<file path="config.mk">
export PLATFORM = ihp-sg13g2
export DESIGN_NAME = seq_booth_mul
export DESIGN_NICKNAME = d
export VERILOG_FILES = /design/src/rtl/seq_booth_mul.sv
export SDC_FILE = /design/constraint.sdc
export NUM_CORES = 1
export LEC_CHECK = 0
export ABC_AREA = 1
export BUFFER_PORTS_ARGS = -buffer_cell sg13g2_buf_1
export CORE_UTILIZATION = 50
export CTS_CLUSTER_SIZE = 8
export DETAILED_ROUTE_END_ITERATION = 12
export MAX_ROUTING_LAYER = Metal4
export PLACE_DENSITY = 0.83
export SETUP_SLACK_MARGIN = 0.15
export SLEW_MARGIN = 20
export SYNTH_ARGS = -nofsm -noshare
export SYNTH_HDL_FRONTEND = slang
export SYNTH_SLANG_ARGS = --single-unit
</file>
<file path="constraint.sdc">
create_clock -name clock -period 3.52 [get_ports clock]
set_input_delay 0.352 -clock clock [delete_from_list [all_inputs] [get_ports clock]]
set_output_delay 0.352 -clock clock [all_outputs]
set_load 0.005 [all_outputs]
</file>
<file path="src/rtl/seq_booth_mul.sv">
// Iterative Booth multiplier with start/done handshake; signed or unsigned operands.
// Define BOOTH_RADIX4_EN for radix-4 recoding (2 bits/cycle), otherwise radix-2 (1 bit/cycle).
module seq_booth_mul #(
    parameter int WIDTH = 32
) (
    input  logic                 clock,
    input  logic                 clear,
    input  logic                 start,
    input  logic                 is_signed,
    input  logic [WIDTH-1:0]     multiplicand,
    input  logic [WIDTH-1:0]     multiplier,
    output logic [2*WIDTH-1:0]   product,
    output logic                 busy,
    output logic                 done
);

`ifdef BOOTH_RADIX4_EN
    localparam int N  = WIDTH + 2;
    localparam int AW = N + 1;            // one extra bit of headroom for +/-2M
    localparam int SH = 2;
    localparam int K  = (WIDTH + 2) / 2;
`else
    localparam int N  = WIDTH + 1;
    localparam int AW = N;
    localparam int SH = 1;
    localparam int K  = WIDTH + 1;
`endif
    localparam int CW = $clog2(K + 1);
    localparam int SW = AW + N + 1;

    typedef enum logic [1:0] {
        ST_IDLE,
        ST_RUN,
        ST_DONE
    } state_t;

    state_t          r_state;
    logic [AW-1:0]   r_a;
    logic [AW-1:0]   r_m;
    logic [N-1:0]    r_q;
    logic            r_qm1;
    logic [CW-1:0]   r_cnt;

    logic [AW-1:0]   w_m_ext;
    logic [N-1:0]    w_q_ext;
    logic [AW-1:0]   w_sum;
    logic [SW-1:0]   w_shift;
    logic [AW-1:0]   w_a_next;
    logic [N-1:0]    w_q_next;
    logic            w_qm1_next;
    logic [2*WIDTH-1:0] w_prod;

    // Unsigned operands get zero-extended so the Booth top digit never reads as negative.
    assign w_m_ext = {{(AW-WIDTH){is_signed & multiplicand[WIDTH-1]}}, multiplicand};
    assign w_q_ext = {{(N-WIDTH){is_signed & multiplier[WIDTH-1]}}, multiplier};

    always_comb begin
        // NOTE: w_sum gets a default before the case so no path leaves it unassigned (no latch).
        w_sum = r_a;
`ifdef BOOTH_RADIX4_EN
        case ({r_q[1:0], r_qm1})
            3'b001, 3'b010: w_sum = r_a + r_m;
            3'b011:         w_sum = r_a + (r_m << 1);
            3'b100:         w_sum = r_a - (r_m << 1);
            3'b101, 3'b110: w_sum = r_a - r_m;
            default:        w_sum = r_a;
        endcase
`else
        case ({r_q[0], r_qm1})
            2'b01:   w_sum = r_a + r_m;
            2'b10:   w_sum = r_a - r_m;
            default: w_sum = r_a;
        endcase
`endif
    end

    assign w_shift    = $signed({w_sum, r_q, r_qm1}) >>> SH;
    assign w_a_next   = w_shift[SW-1 -: AW];
    assign w_q_next   = w_shift[N:1];
    assign w_qm1_next = w_shift[0];
    assign w_prod     = w_shift[2*WIDTH:1];

    // NOTE: all state is sequential and uses non-blocking assignments only.
    always_ff @(posedge clock or posedge clear) begin
        if (clear) begin
            r_state <= ST_IDLE;
            r_a     <= '0;
            r_m     <= '0;
            r_q     <= '0;
            r_qm1   <= 1'b0;
            r_cnt   <= '0;
            product <= '0;
            busy    <= 1'b0;
            done    <= 1'b0;
        end else begin
            case (r_state)
                ST_IDLE: begin
                    done <= 1'b0;
                    if (start) begin
                        r_a     <= '0;
                        r_m     <= w_m_ext;
                        r_q     <= w_q_ext;
                        r_qm1   <= 1'b0;
                        r_cnt   <= CW'(K - 1);
                        busy    <= 1'b1;
                        r_state <= ST_RUN;
                    end
                end
                ST_RUN: begin
                    r_a   <= w_a_next;
                    r_q   <= w_q_next;
                    r_qm1 <= w_qm1_next;
                    if (r_cnt == '0) begin
                        product <= w_prod;
                        busy    <= 1'b0;
                        done    <= 1'b1;
                        r_state <= ST_DONE;
                    end else begin
                        r_cnt <= r_cnt - CW'(1);
                    end
                end
                ST_DONE: begin
                    done <= 1'b0;
                    if (start) begin
                        r_a     <= '0;
                        r_m     <= w_m_ext;
                        r_q     <= w_q_ext;
                        r_qm1   <= 1'b0;
                        r_cnt   <= CW'(K - 1);
                        busy    <= 1'b1;
                        r_state <= ST_RUN;
                    end else begin
                        r_state <= ST_IDLE;
                    end
                end
                default: begin
                    busy    <= 1'b0;
                    done    <= 1'b0;
                    r_state <= ST_IDLE;
                end
            endcase
        end
    end

endmodule

</file>
<file path="ihp-sg13g2_excerpts/config.mk">
# From ihp-sg13g2/config.mk (excerpt)
# The design's config.mk overrides what is set with ?=.
export DONT_USE_CELLS += \
sg13g2_lgcp_1 \
sg13g2_sighold \
sg13g2_slgcp_1 \
sg13g2_dfrbp_2
export CORE_MARGIN ?= 17.5
export PLACE_DENSITY ?= 0.65
export MIN_ROUTING_LAYER    ?= Metal2
export MAX_ROUTING_LAYER    ?= Metal5
</file>
<file path="ihp-sg13g2_excerpts/tech.lef">
# From ihp-sg13g2/lef/sg13g2_tech.lef (excerpt)
LAYER Metal1
  TYPE ROUTING ;
  DIRECTION HORIZONTAL ;
  PITCH 0.42 ;
  WIDTH 0.16 ;
END Metal1
LAYER Metal2
  TYPE ROUTING ;
  DIRECTION VERTICAL ;
  PITCH 0.48 ;
  WIDTH 0.20 ;
END Metal2
LAYER Metal3
  TYPE ROUTING ;
  DIRECTION HORIZONTAL ;
  PITCH 0.42 ;
  WIDTH 0.20 ;
END Metal3
LAYER Metal4
  TYPE ROUTING ;
  DIRECTION VERTICAL ;
  PITCH 0.48 ;
  WIDTH 0.20 ;
END Metal4
LAYER Metal5
  TYPE ROUTING ;
  DIRECTION HORIZONTAL ;
  PITCH 0.42 ;
  WIDTH 0.20 ;
END Metal5
# From ihp-sg13g2/lef/sg13g2_stdcell.lef (excerpt)
SITE CoreSite
  CLASS CORE ;
  SIZE 0.48 BY 3.78 ;
END CoreSite
</file>
<file path="ihp-sg13g2_excerpts/setRC.tcl">
# From ihp-sg13g2/setRC.tcl (excerpt)
# Resistance in kohm and capacitance in pF, per um of wire. Final timing uses extracted values instead.
set_layer_rc -layer Metal2 -resistance 2.53519E-03 -capacitance 1.69121E-04
set_layer_rc -layer Metal3 -resistance 1.54329E-03 -capacitance 1.82832E-04
set_layer_rc -layer Metal4 -resistance 6.31424E-04 -capacitance 1.66454E-04
set_layer_rc -layer Metal5 -resistance 6.84051E-04 -capacitance 8.57431E-05
set_wire_rc -signal -resistance 2.07259E-03 -capacitance 1.73072E-04
set_wire_rc -clock -resistance 2.48603E-03 -capacitance 1.44812E-04
</file>
<file path="ihp-sg13g2_excerpts/cells.lib">
/* Excerpt of the cell library that the flow read, with its values unchanged. Cells: for some kinds
   of gate, the type with the most total area after synthesis (run 1). It also covers part of the
   worst setup path after layout (run 1). Delay tables are given for some arcs of that path, cut to
   the rows and columns near its slews and loads. Where several tables fit an arc's edges, the
   slowest sets its delay; tables that set no delay on this path are left out. Everything else is
   left out. */
/* ihp-sg13g2/lib/sg13g2_stdcell_typ_1p20V_25C.lib */
library (sg13g2_stdcell_typ_1p20V_25C) {
  delay_model : table_lookup;
  capacitive_load_unit (1,pf);
  leakage_power_unit : "1pW";
  time_unit : "1ns";
  voltage_unit : "1V";
  nom_temperature : 25;
  nom_voltage : 1.2;
  operating_conditions (sg13g2_stdcell_typ_1p20V_25C) {
    process : 1;
    temperature : 25;
    voltage : 1.2;
  }
  lu_table_template (TIMING_DELAY_7x7ds1) {
    variable_1 : input_net_transition;
    variable_2 : total_output_net_capacitance;
  }
  cell (sg13g2_dfrbpq_1) {
    area : 48.9888;
    cell_leakage_power : 510.516;
    pin (Q) {
      direction : "output";
      function : "IQ";
    }
    pin (CLK) {
      direction : "input";
      capacitance : 0.00276968;
    }
    pin (D) {
      direction : "input";
      capacitance : 0.00141962;
    }
    pin (RESET_B) {
      direction : "input";
      capacitance : 0.00508666;
    }
    ff (IQ,IQN) {
      clear : "RESET_B'";
      clocked_on : "CLK";
      next_state : "D";
    }
  }
  cell (sg13g2_dfrbpq_2) {
    area : 50.8032;
    pin (Q) {
      direction : "output";
      function : "IQ";
      timing () {
        related_pin : "CLK";
        timing_sense : non_unate;
        timing_type : rising_edge;
        cell_fall (TIMING_DELAY_7x7ds1) {
          index_1 ("0.0186, 0.0966");
          index_2 ("0.001, 0.0468");
          values ( \
            "0.166796, 0.229169", \
            "0.204373, 0.266674" \
          );
        }
      }
    }
    pin (CLK) {
      direction : "input";
      capacitance : 0.00277906;
    }
    pin (D) {
      direction : "input";
      capacitance : 0.00142328;
    }
    pin (RESET_B) {
      direction : "input";
      capacitance : 0.00513072;
    }
    ff (IQ,IQN) {
      clear : "RESET_B'";
      clocked_on : "CLK";
      next_state : "D";
    }
  }
  cell (sg13g2_nand2_1) {
    area : 7.2576;
    cell_leakage_power : 81.2456;
    pin (Y) {
      direction : "output";
      function : "!(A*B)";
    }
    pin (A) {
      direction : "input";
      capacitance : 0.00288593;
    }
    pin (B) {
      direction : "input";
      capacitance : 0.00297812;
    }
  }
  cell (sg13g2_nand2_2) {
    area : 10.8864;
    pin (Y) {
      direction : "output";
      function : "!(A*B)";
      timing () {
        related_pin : "B";
        timing_sense : negative_unate;
        timing_type : combinational;
        cell_fall (TIMING_DELAY_7x7ds1) {
          index_1 ("0.0186, 0.0966, 0.174");
          index_2 ("0.001, 0.0468");
          values ( \
            "0.0335398, 0.133185", \
            "0.0573555, 0.170153", \
            "0.0707263, 0.201703" \
          );
        }
      }
    }
    pin (A) {
      direction : "input";
      capacitance : 0.00559162;
    }
    pin (B) {
      direction : "input";
      capacitance : 0.00571313;
    }
  }
  cell (sg13g2_nand3_1) {
    area : 9.072;
    pin (Y) {
      direction : "output";
      function : "!(A*B*C)";
      timing () {
        related_pin : "C";
        timing_sense : negative_unate;
        timing_type : combinational;
        cell_fall (TIMING_DELAY_7x7ds1) {
          index_1 ("0.0966, 0.174, 0.3294");
          index_2 ("0.001, 0.0234");
          values ( \
            "0.0828929, 0.223763", \
            "0.099889, 0.250183", \
            "0.123249, 0.295429" \
          );
        }
      }
    }
    pin (A) {
      direction : "input";
      capacitance : 0.00287977;
    }
    pin (B) {
      direction : "input";
      capacitance : 0.00300949;
    }
    pin (C) {
      direction : "input";
      capacitance : 0.00297917;
    }
  }
  cell (sg13g2_nor2_2) {
    area : 10.8864;
    pin (Y) {
      direction : "output";
      function : "!(A+B)";
      timing () {
        related_pin : "A";
        timing_sense : negative_unate;
        timing_type : combinational;
        cell_rise (TIMING_DELAY_7x7ds1) {
          index_1 ("0.0186, 0.0966, 0.174, 0.3294");
          index_2 ("0.001, 0.0234");
          values ( \
            "0.0393946, 0.106203", \
            "0.0627281, 0.136898", \
            "0.0745904, 0.16073", \
            "0.0886413, 0.198483" \
          );
        }
      }
    }
    pin (A) {
      direction : "input";
      capacitance : 0.00580332;
    }
    pin (B) {
      direction : "input";
      capacitance : 0.00560432;
    }
  }
  cell (sg13g2_o21ai_1) {
    area : 9.072;
    cell_leakage_power : 126.64;
    pin (Y) {
      direction : "output";
      function : "!((A1+A2)*B1)";
      timing () {
        related_pin : "A1";
        timing_sense : negative_unate;
        timing_type : combinational;
        cell_rise (TIMING_DELAY_7x7ds1) {
          index_1 ("0.0186, 0.0966");
          index_2 ("0.001, 0.0234, 0.039");
          values ( \
            "0.0668415, 0.223627, 0.330984", \
            "0.0953483, 0.256032, 0.363672" \
          );
        }
      }
    }
    pin (A1) {
      direction : "input";
      capacitance : 0.00337155;
    }
    pin (A2) {
      direction : "input";
      capacitance : 0.0033406;
    }
    pin (B1) {
      direction : "input";
      capacitance : 0.00320963;
    }
  }
  cell (sg13g2_xnor2_1) {
    area : 14.5152;
    pin (Y) {
      direction : "output";
      function : "!(A^B)";
      timing () {
        related_pin : "B";
        timing_sense : positive_unate;
        timing_type : combinational;
        when : "A";
        cell_fall (TIMING_DELAY_7x7ds1) {
          index_1 ("0.0186, 0.0966, 0.174");
          index_2 ("0.001, 0.0234");
          values ( \
            "0.0719399, 0.16319", \
            "0.103958, 0.197621", \
            "0.124748, 0.219568" \
          );
        }
      }
    }
    pin (A) {
      direction : "input";
      capacitance : 0.00562179;
    }
    pin (B) {
      direction : "input";
      capacitance : 0.00508831;
    }
  }
}
</file>
# The excerpt's cells in the synthesized netlist (run 1)
[synth_cell_usage]
columns = ["cell", "n", "total_area_um2"]
rows = [
  ["dfrbpq_1", 173, 8475.1],
  ["nand2_1", 251, 1821.7],
  ["o21ai_1", 130, 1179.4],
  ["xnor2_1", 39, 566.1],
  ["nand3_1", 55, 499.0],
  ["nor2_2", 8, 87.1],
  ["nand2_2", 7, 76.2],
  ["other types (23)", 495, 3989.0],
  ["total", 1158, 16693.5],
]

# Cell delays on the worst setup path of the routed design (run 1)
# Extracted parasitics: loads include the wires, and delays are computed at the effective capacitance, not at the whole load.
[layout_launch]
path_type = "register -> register"
launch_clock_arrival_ns = 0.3686
[layout_path_arcs]
columns = ["cell", "pins", "edges", "wire_delay_in_ns", "in_slew_ns", "load_pF", "arc_delay_ns"]
rows = [
  ["dfrbpq_2", "CLK -> Q", "rise -> fall", 0.0000, 0.0260, 0.0132, 0.1870],
  ["nor2_2", "A -> Y", "fall -> rise", 0.0001, 0.0334, 0.0174, 0.0936],
  ["nand4_1", "A -> Y", "rise -> fall", 0.0003, 0.0878, 0.0100, 0.1544],
  ["nor3_2", "C -> Y", "fall -> rise", 0.0001, 0.1455, 0.0106, 0.1255],
  ["nand3_1", "C -> Y", "rise -> fall", 0.0001, 0.1156, 0.0068, 0.1241],
  ["nand3b_1", "A_N -> Y", "fall -> fall", 0.0001, 0.0845, 0.0140, 0.1828],
  ["nor2_2", "A -> Y", "fall -> rise", 0.0003, 0.1392, 0.0136, 0.1144],
  ["nand4_1", "A -> Y", "rise -> fall", 0.0001, 0.0818, 0.0129, 0.1762],
  ["nor2_2", "A -> Y", "fall -> rise", 0.0002, 0.1761, 0.0153, 0.1300],
  ["nand4_1", "A -> Y", "rise -> fall", 0.0002, 0.0936, 0.0111, 0.1660],
  ["nor2_2", "B -> Y", "fall -> rise", 0.0001, 0.1572, 0.0088, 0.0931],
  ["nand4_1", "A -> Y", "rise -> fall", 0.0001, 0.0744, 0.0104, 0.1528],
  ["(+5 left out)", "-", "-", "-", "-", "-", "-"],
  ["nand2_2", "A -> Y", "rise -> fall", 0.0002, 0.0610, 0.0075, 0.0551],
  ["o21ai_1", "A1 -> Y", "fall -> rise", 0.0000, 0.0415, 0.0165, 0.1843],
  ["nand2_1", "A -> Y", "rise -> fall", 0.0002, 0.1908, 0.0063, 0.1004],
  ["xnor2_1", "B -> Y", "fall -> fall", 0.0000, 0.0738, 0.0118, 0.1395],
  ["xnor2_1", "A -> Y", "fall -> fall", 0.0002, 0.0903, 0.0132, 0.1568],
  ["nor2_2", "B -> Y", "fall -> rise", 0.0001, 0.1014, 0.0100, 0.0855],
  ["nand2_2", "B -> Y", "rise -> fall", 0.0002, 0.0696, 0.0146, 0.0812],
  ["nand3_1", "A -> Y", "fall -> rise", 0.0002, 0.0577, 0.0090, 0.0636],
  ["nand2_1", "A -> Y", "rise -> fall", 0.0001, 0.0659, 0.0038, 0.0569],
  ["nand2_1", "A -> Y", "fall -> rise", 0.0000, 0.0413, 0.0035, 0.0366],
  ["nand3_1", "A -> Y", "rise -> fall", 0.0000, 0.0380, 0.0037, 0.0672],
  ["nand2_1", "A -> Y", "fall -> rise", 0.0000, 0.0588, 0.0035, 0.0418],
]
[layout_capture]
arrival_ns = 3.4886
required_time_ns = 3.7694
path_slack_ns = 0.2808

==> metrics.cfg, run 1 <==
[detailed_routing]
first_iter_violations=486
wire_per_inst_um=23.1
num_vias=8334
number_of_optimization_iterations_in_the_first_detailed_route_pass=5
viasPerCell=5.83
drc=0
detail_route.wirelength_um=33100
route.antenna.remaining_nets=0

[run]
max_cap_violations=0

[timing]
share_of_the_cycle_needed_by_the_critical_path_after_routing_pct=92.0
finalCriticalPeriod_ns=3.24
worstMarginPinSlew_ns=0.402
slew_headroom_pct=83.9
rsz_0062_raised_after_global_routing=yes
finalSetupViolations=0
clock.fmax_ghz=0.309
timing.final.max_slew_violations=0
setup_tns_ns=0
finalHoldViolCount=0
drv_fanout=1
worst_clk_skew_ns=0.00560

[clock_tree]
clock_sinks=173
worstSkewPairLatency_ns=0.37
clk_pin_slew_worst_paths_ns=0.03
cts_tree=built
cts.path.max_buffers=3
inserted_clock_buffers=49
cts.htree.levels=5
cts.hold.buffers_added=0
cts-root-buf=sg13g2_buf_8

[synthesis]
synth_xor_xnor_area_share_pct=4.09
syn_area_per_cell_sq_um=14.4
fraction_of_synthesized_area_in_multiplexers_pct=0.652
synthCells=1158
post_synth_and_or_nand_nor_area_fraction_pct=23.4
synth_compound_gate_area_share_pct=14.1
ys_dominant_reg_cell=sg13g2_dfrbpq_1
synth_comb_area_leader=simple AND/OR/NAND/NOR gates
synth_top_cell_by_area=sg13g2_dfrbpq_1
synth_seq_cells=173
synthMostInstantiatedCell=sg13g2_nand2_1
synthesis.yosys.warnings=1
seq_total_area_yosys_pct=50.8
synth_area_sq_um=16700
synthDistinctLibCells=30
ys_top_cells_by_area=sg13g2_dfrbpq_1, sg13g2_nand2_1, sg13g2_o21ai_1
synth_top_cell_area_share_pct=50.8
mappedNetlistNets=1226
synth_top_cells_by_count=sg13g2_nand2_1, sg13g2_dfrbpq_1, sg13g2_inv_1

[placed_design]
hpwl_um=25500
routabilityCongestion=0.698
io_buffers=133

[worst_setup_path]
worstSetupStartpoint=r_m[0]
critical_path.slowest_cell=sg13g2_dfrbpq_2
worst_r2r_endpoint=r_a[31]
critical_path.max_stage_delay_ns=0.19
critPathMaxFanout=4
timing.reg2reg.setup_slack_ns=0.28
crit_arrival_ns=3.49
path_buf_inv=0
critPathCaptureType=register
start_kind=register
crit-reg2reg-launch=r_m[0]
timing.setup.critical_path_class=register to register
critPathCapture=r_a[31]
ff2ff_path_depth=28
critical_path.most_common_cell=sg13g2_nor2_2
worstPathRequired_ns=3.77
critical_path_depth=28
cp_top_family=simple AND/OR/NAND/NOR gates

[floorplan]
n_tap_cell=0
floorplan.die.width_um=218
initial_utilization_pct=51.5
ios=134
num_rows=47
dieHeight_um=218
core_region_area_sq_um=32400
dieArea_sq_um=47400

[final_layout]
layout-drive-gt1-share_pct=6.50
design.final.nets=1487
n_fill_cell=1652
antenna_cells_inserted=0
syn_to_layout_area_delta_pct=18.9

[grt]
grt_overflow=0
grt_max_degree=17
grt_antenna_before_repair=0
grt_usage_pct=12.7
grt_pass1_vias=8315
first_pass_grt_wire_length_um=51700

[outcome]
run_status=finished with violations
violations=max-fanout violations

[min_path]
hold_path_class=primary input to register

-- worst register-to-register path: cells and delay by family (launching register included) --
family | cells | stage delay [ns]
AO/OA/AOI/OAI | 1 | 0.18
XOR/XNOR | 2 | 0.30
flip-flops | 1 | 0.19
AND/OR/NAND/NOR | 25 | 2.45
-- repair_timing --
action / 4_1_cts / 5_1_grt
setup buffers: 0 / 23
gates resized for setup: 0 / 22
endpoints found under the setup margin: 0 / 15
-- flip-flops by register name (all words and copies together) (netlist names) --
| name | flops |
|---|---|
| r_m | 33 |
| busy | 1 |
| r_a | 32 |
| r_qm1 | 1 |
| r_state | 2 |
| product | 64 |
| r_q | 33 |
| done | 1 |
| r_cnt | 6 |
-- metrics by stage --
stage               cell area (sq um)  util [%]  setup WS, ns  hold WS [ns]  std cells
floorplan                       16700         -         0.697         0.268       1158
CTS                             19600      60.5         0.180         0.120       1407
global placement                18000      55.7         0.371         0.275       1345
global route                    19800      61.2        0.0180         0.110       1430
detailed placement              18000      55.7         0.222         0.280       1345
finish                          19800      61.2         0.281         0.137       1430
-- kinds of logic (layout without fill, tap and decap cells) --
kind of cell | after synthesis | after routing
compound gates | 244 | 244
buf+inv | 194 | 466
xor+xnor | 47 | 47
flops | 173 | 173
simple gates | 494 | 494
mux | 6 | 6
-- worst min path at each step --
| stage | startpoint | depth (start not counted) | slack [ns] | endpoint |
|---|---|---|---|---|
| after detailed placement | product[48] | 2 | 0.28 | product[48] |
| after global placement | product[48] | 2 | 0.28 | product[48] |
| final | multiplicand[5] | 3 | 0.14 | r_m[5] |
| after global routing | multiplicand[5] | 3 | 0.11 | r_m[5] |
| after CTS | multiplicand[2] | 3 | 0.12 | r_m[2] |
| after floorplan | r_a[11] | 2 | 0.27 | r_a[11] |
-- area by class of cell --
type | count | area [sq um] | area share (%)
flip-flops and latches | 173 | 8480 | 42.7
multi-input cells | 791 | 7100 | 35.8
repair buffers | 264 | 1920 | 9.68
clock buffers | 49 | 1500 | 7.58
inverters | 140 | 773 | 3.89
clock inverters | 13 | 70.8 | 0.357
-- layer usage --
metal	part of all wire (%)	global-route usage [%]	wire [um]
Metal2	51	22.0	16900
Metal3	45	15.1	15000
Metal4	3.6	0.231	1200
Metal5	0	-	0
-- cell usage in the layout (no fill, tap or decap) --
master           count
sg13g2_a21o_1        5
sg13g2_a21oi_1      73
sg13g2_a221oi_1     14
sg13g2_a22oi_1      22
sg13g2_and2_1        3
sg13g2_and3_1        3
sg13g2_buf_1       261
sg13g2_buf_16       16
sg13g2_buf_2         3
sg13g2_buf_8        33
sg13g2_dfrbpq_1    170
sg13g2_dfrbpq_2      3
sg13g2_inv_1       147
sg13g2_inv_2         6
sg13g2_mux2_1        6
sg13g2_nand2_1     240
sg13g2_nand2_2      18
sg13g2_nand2b_1     19
sg13g2_nand2b_2      2
sg13g2_nand3_1      55
sg13g2_nand3b_1      3
sg13g2_nand4_1       4
sg13g2_nor2_1      104
sg13g2_nor2_2       11
sg13g2_nor2b_1      12
sg13g2_nor3_1       15
sg13g2_nor3_2        1
sg13g2_nor4_1        1
sg13g2_o21ai_1     130
sg13g2_or2_1         3
sg13g2_xnor2_1      39
sg13g2_xor2_1        8
Power of run 1 is not shown: default switching activity piles up to over one toggle a cycle in this logic, so the estimate is an artifact.
==> run 2: changes to the inputs <==
- SETUP_SLACK_MARGIN: 0.15 -> 0.5
==> metrics.cfg, run 2 (same netlist as run 1, synthesis figures left out) <==
[final_layout]
registers.top_by_ff_count=product
most_common_cell_after_layout_fill_and_taps_aside=sg13g2_buf_1
n_fill_cell=1612
largest_register_ffs=64
final_cells=1478
syn_to_layout_area_delta_pct=21.9
register_area_sq_um=8480
top_library_cells_by_usage_in_the_layout_fill_and_taps_aside=sg13g2_buf_1, sg13g2_nand2_1, sg13g2_dfrbpq_1
top_regs=product: 64 flops, r_m: 33 flops, r_q: 33 flops
design.final.nets=1535
antenna_cells_inserted=0
layout-drive-gt1-share_pct=9.34
multi_input_area_sq_um=7230

[worst_setup_path]
crit_arrival_ns=3.60
critical_path.most_common_cell=sg13g2_buf_1
critical_path.max_stage_delay_ns=0.19
ff2ff_path_depth=37
timing.reg2reg.setup_slack_ns=0.17
start_kind=register
timing.setup.critical_path_class=register to register
worstSetupStartpoint=r_m[0]
critical_path.slowest_cell=sg13g2_dfrbpq_2
critPathCaptureType=register
crit-reg2reg-launch=r_m[0]
critPathMaxFanout=3
worst_r2r_endpoint=product[46]
worstPathRequired_ns=3.76

[outcome]
run_status=finished with violations
violations=max-fanout violations

[min_path]
worstHoldStart=multiplicand[5]
hold_path_class=primary input to register
hold-path-endpoint=r_m[5]
min_delay_path_depth=3

[detailed_routing]
drc=0
detail_route.wirelength_um=34900
number_of_optimization_iterations_in_the_first_detailed_route_pass=4
num_vias=8744
route.antenna.remaining_nets=0
viasPerCell=5.92
wire_per_inst_um=23.6
first_iter_violations=607

[timing]
drv_fanout=1
finalSetupViolations=0
rsz_0062_raised_after_global_routing=yes
slew_headroom_pct=83.8
worstMarginPinSlew_ns=0.407
finalHoldViolCount=0
fin_ws_ns=0.169
finalCriticalPeriod_ns=3.35
worst_clk_skew_ns=0.0106
clock.fmax_ghz=0.298
share_of_the_cycle_needed_by_the_critical_path_after_routing_pct=95.2
timing.final.max_slew_violations=0

[clock_tree]
worstSkewPairLatency_ns=0.38
cts-root-buf=sg13g2_buf_8
clk_pin_slew_worst_paths_ns=0.03
inserted_clock_buffers=49
cts.htree.levels=5
cts.hold.buffers_added=0
cts.path.max_buffers=3
clock_sinks=173
cts_tree=built

[placed_design]
routabilityCongestion=0.698
dpl.cell_count=1345
hpwl_um=25500
place_worst_setup_slack_ns=0.222
io_buffers=133

[floorplan]
dieArea_sq_um=47400
num_rows=47
ios=134
n_tap_cell=0
floorplan.die.width_um=218
initial_utilization_pct=51.5
dieHeight_um=218
core_region_area_sq_um=32400

[grt]
grt_overflow=0
grt_antenna_before_repair=0
grt_max_degree=17
grt_pass1_vias=8599
grt_usage_pct=13.2
first_pass_grt_wire_length_um=53800

[run]
max_cap_violations=0

## run 2: cell types whose count changed in the layout (fill, tap and decap cells not counted), moves of 5 or more
cell	before	now
sg13g2_nor2_1	104	97
sg13g2_nand2_1	240	223
sg13g2_buf_2	3	11
sg13g2_nor2_2	11	18
sg13g2_inv_1	147	142
sg13g2_nand2_2	18	35
sg13g2_buf_1	261	301
## run 2: repair_timing
action                     in CTS  in global routing
pin swaps                      25                 30
resized for setup              31                 37
setup buffers                  55                 16
setup endpoints to repair      15                 27
## run 2: worst max path at each step
| stage | to | slack (ns) | depth (start not counted) |
|---|---|---|---|
| final | product[46] | 0.17 | 37 |
| after global routing | product[46] | -0.05 | 37 |
| after CTS | r_a[31] | 0.43 | 28 |
| after detailed placement | product[63] | 0.22 | 28 |
| after global placement | r_a[30] | 0.37 | 28 |
| after floorplan | product[63] | 0.70 | 29 |
## run 2: critical path, delay by kind of cell (launching register included)
kind	cells	cell delay (ns)
buf+inv	20	1.45
simple gates	13	1.13
xor+xnor	2	0.24
flops	1	0.19
compound gates	2	0.19
## run 2: layout make-up
class / count / area share (%)
multi-input cells: 791 / 35.5
inverters: 140 / 3.88
flip-flops and latches: 173 / 41.7
repair buffers: 312 / 11.2
clock buffers: 49 / 7.39
clock inverters: 13 / 0.348
## run 2: routing by layer
metal   track usage, %  routed length, um  up-vias
Metal5               -                  0        -
Metal1               -                  -     4514
Metal4           0.324               1860        0
Metal2            23.4              17600     3919
Metal3            15.3              15400      311
## run 2: stage by stage
| step | utilization [%] | TNS [ns] | cell area, sq um | hold slack [ns] |
|---|---|---|---|---|
| CTS | 62.1 | 0 | 20100 | 0.120 |
| global route | 62.8 | -0.0804 | 20400 | 0.107 |
| floorplan | - | 0 | 16700 | 0.268 |
| detailed placement | 55.7 | 0 | 18000 | 0.280 |
| finish | 62.8 | 0 | 20400 | 0.134 |
| global placement | 55.7 | 0 | 18000 | 0.275 |
Power of run 2 is left out for the same reason.
==> run 3: changes to the inputs <==
--- a/config.mk
+++ b/config.mk
@@ -9,2 +9,3 @@
 export BUFFER_PORTS_ARGS = -buffer_cell sg13g2_buf_1
+export CORE_MARGIN = 20
 export CORE_UTILIZATION = 50
--- a/constraint.sdc
+++ b/constraint.sdc
@@ -3,2 +3,2 @@
 set_output_delay 0.352 -clock clock [all_outputs]
-set_load 0.005 [all_outputs]
+set_load 0.1 [all_outputs]
==> metrics.cfg, run 3 (same netlist as run 1, synthesis figures left out) <==
[timing]
rsz_0062_raised_after_global_routing=yes
share_of_the_cycle_needed_by_the_critical_path_after_routing_pct=96.4
clock.fmax_ghz=0.295
finalCriticalPeriod_ns=3.39
finalHoldViolCount=0
drv_fanout=1
timing.final.max_slew_violations=0
worst_clk_skew_ns=0.00687
slew_headroom_pct=81.5
worstMarginPinSlew_ns=0.463
fin_ws_ns=0.126
finalSetupViolations=0

[floorplan]
dieHeight_um=223
n_tap_cell=0
initial_utilization_pct=51.5
ios=134
dieArea_sq_um=49600
floorplan.die.width_um=223
num_rows=47
core_region_area_sq_um=32400

[clock_tree]
clock_sinks=173
cts.htree.levels=5
clk_pin_slew_worst_paths_ns=0.03
inserted_clock_buffers=49
worstSkewPairLatency_ns=0.38
cts_tree=built
cts.path.max_buffers=3
cts-root-buf=sg13g2_buf_8

[worst_setup_path]
crit-reg2reg-launch=r_m[0]
critical_path.max_stage_delay_ns=0.18
worstSetupStartpoint=r_m[0]
crit_arrival_ns=3.64
timing.setup.critical_path_class=register to register
start_kind=register
critical_path.slowest_cell=sg13g2_dfrbpq_2
critical_path.most_common_cell=sg13g2_buf_1
critPathCaptureType=register
critPathMaxFanout=4
worstPathRequired_ns=3.76

[final_layout]
top_library_cells_by_usage_in_the_layout_fill_and_taps_aside=sg13g2_buf_1, sg13g2_nand2_1, sg13g2_dfrbpq_1
register_area_sq_um=8480
most_common_cell_after_layout_fill_and_taps_aside=sg13g2_buf_1
finalCoreUtilization_pct=64.7
top_regs=product: 64 flops, r_m: 33 flops, r_q: 33 flops
registers.top_by_ff_count=product
largest_register_ffs=64
final_design_area_no_fill_sq_um=21000
design.final.nets=1598
layout-drive-gt1-share_pct=11.0
multi_input_area_sq_um=7320
syn_to_layout_area_delta_pct=25.6
antenna_cells_inserted=0
n_fill_cell=1522

[placed_design]
place_worst_setup_slack_ns=0.219
routabilityCongestion=0.719
detailed_place.area_sq_um=18000
io_buffers=133
hpwl_um=25500

[detailed_routing]
viasPerCell=5.90
wire_per_inst_um=24.2
drc=0
number_of_optimization_iterations_in_the_first_detailed_route_pass=5
first_iter_violations=627
detail_route.wirelength_um=37400
num_vias=9086
route.antenna.remaining_nets=0

[grt]
grt_overflow=0
grt_usage_pct=13.7
grt_pass1_vias=8873
first_pass_grt_wire_length_um=57400
grt_max_degree=17
grt_antenna_before_repair=0

[outcome]
violations=max-fanout violations
run_status=finished with violations

[min_path]
worstHoldStart=multiplicand[2]
hold_path_class=primary input to register

[run]
max_cap_violations=0

## run 3: cell types whose count changed in the layout (fill, tap and decap cells not counted), moves of 3 or more
cell and change:
sg13g2_buf_8 +3, sg13g2_buf_2 +9, sg13g2_nand2_2 +12, sg13g2_inv_2 -3, sg13g2_a21oi_2 +6, sg13g2_nand2_1 -12
sg13g2_buf_1 +51, sg13g2_a21oi_1 -6, sg13g2_inv_1 +3
## run 3: stage by stage
| step | hold slack, ns | TNS [ns] | std cells |
|---|---|---|---|
| floorplan | 0.268 | 0 | 1158 |
| global placement | 0.275 | 0 | 1336 |
| detailed placement | 0.279 | 0 | 1336 |
| CTS | 0.119 | 0 | 1514 |
| global route | 0.106 | -0.497 | 1541 |
| finish | 0.137 | 0 | 1541 |
## run 3: final timing paths
| kind | endpoint | slack (ns) | depth (start not counted) |
|---|---|---|---|
| min in group asynchronous | r_q[5] | 0.25 | 2 |
| max | product[42] | 0.13 | 43 |
| min | r_m[2] | 0.14 | 3 |
| min reg2reg | product[50] | 0.28 | 2 |
| max in group asynchronous | r_a[22] | 2.27 | 6 |
| max reg2reg | product[42] | 0.13 | 43 |
## run 3: final cells by class
type | count | share of cell area [%]
sequential | 173 | 40.5
multi-input combinational | 791 | 34.9
timing repair buffer | 375 | 13.4
clock buffer | 49 | 7.18
inverter | 140 | 3.74
clock inverter | 13 | 0.338
## run 3: what timing repair did
action,4_1_cts,5_1_grt
setup buffers,116,27
resized for setup,29,75
endpoints found under the hold margin,0,0
pin swaps,32,41
cloned,0,0
setup endpoints to repair,13,33
hold buffers,0,0
## run 3: critical path: cells and delay by family (launching register included)
kind / cells / cell delay, ns
buffers and inverters: 27 / 1.93
AOI/OAI and AO/OA: 2 / 0.16
DFF: 1 / 0.18
and+or+nand+nor: 14 / 1.01
## run 3: per-layer routing
metal / global-route usage [%] / share of wire (%) / vias up / routed length, um
Metal1: - / - / 4635 / -
Metal2: 24.6 / 50 / 4035 / 18800
Metal3: 15.1 / 42 / 416 / 15800
Metal4: 0.832 / 7.4 / 0 / 2750
Metal5: - / 0 / - / 0
Power of run 3 is left out for the same reason.
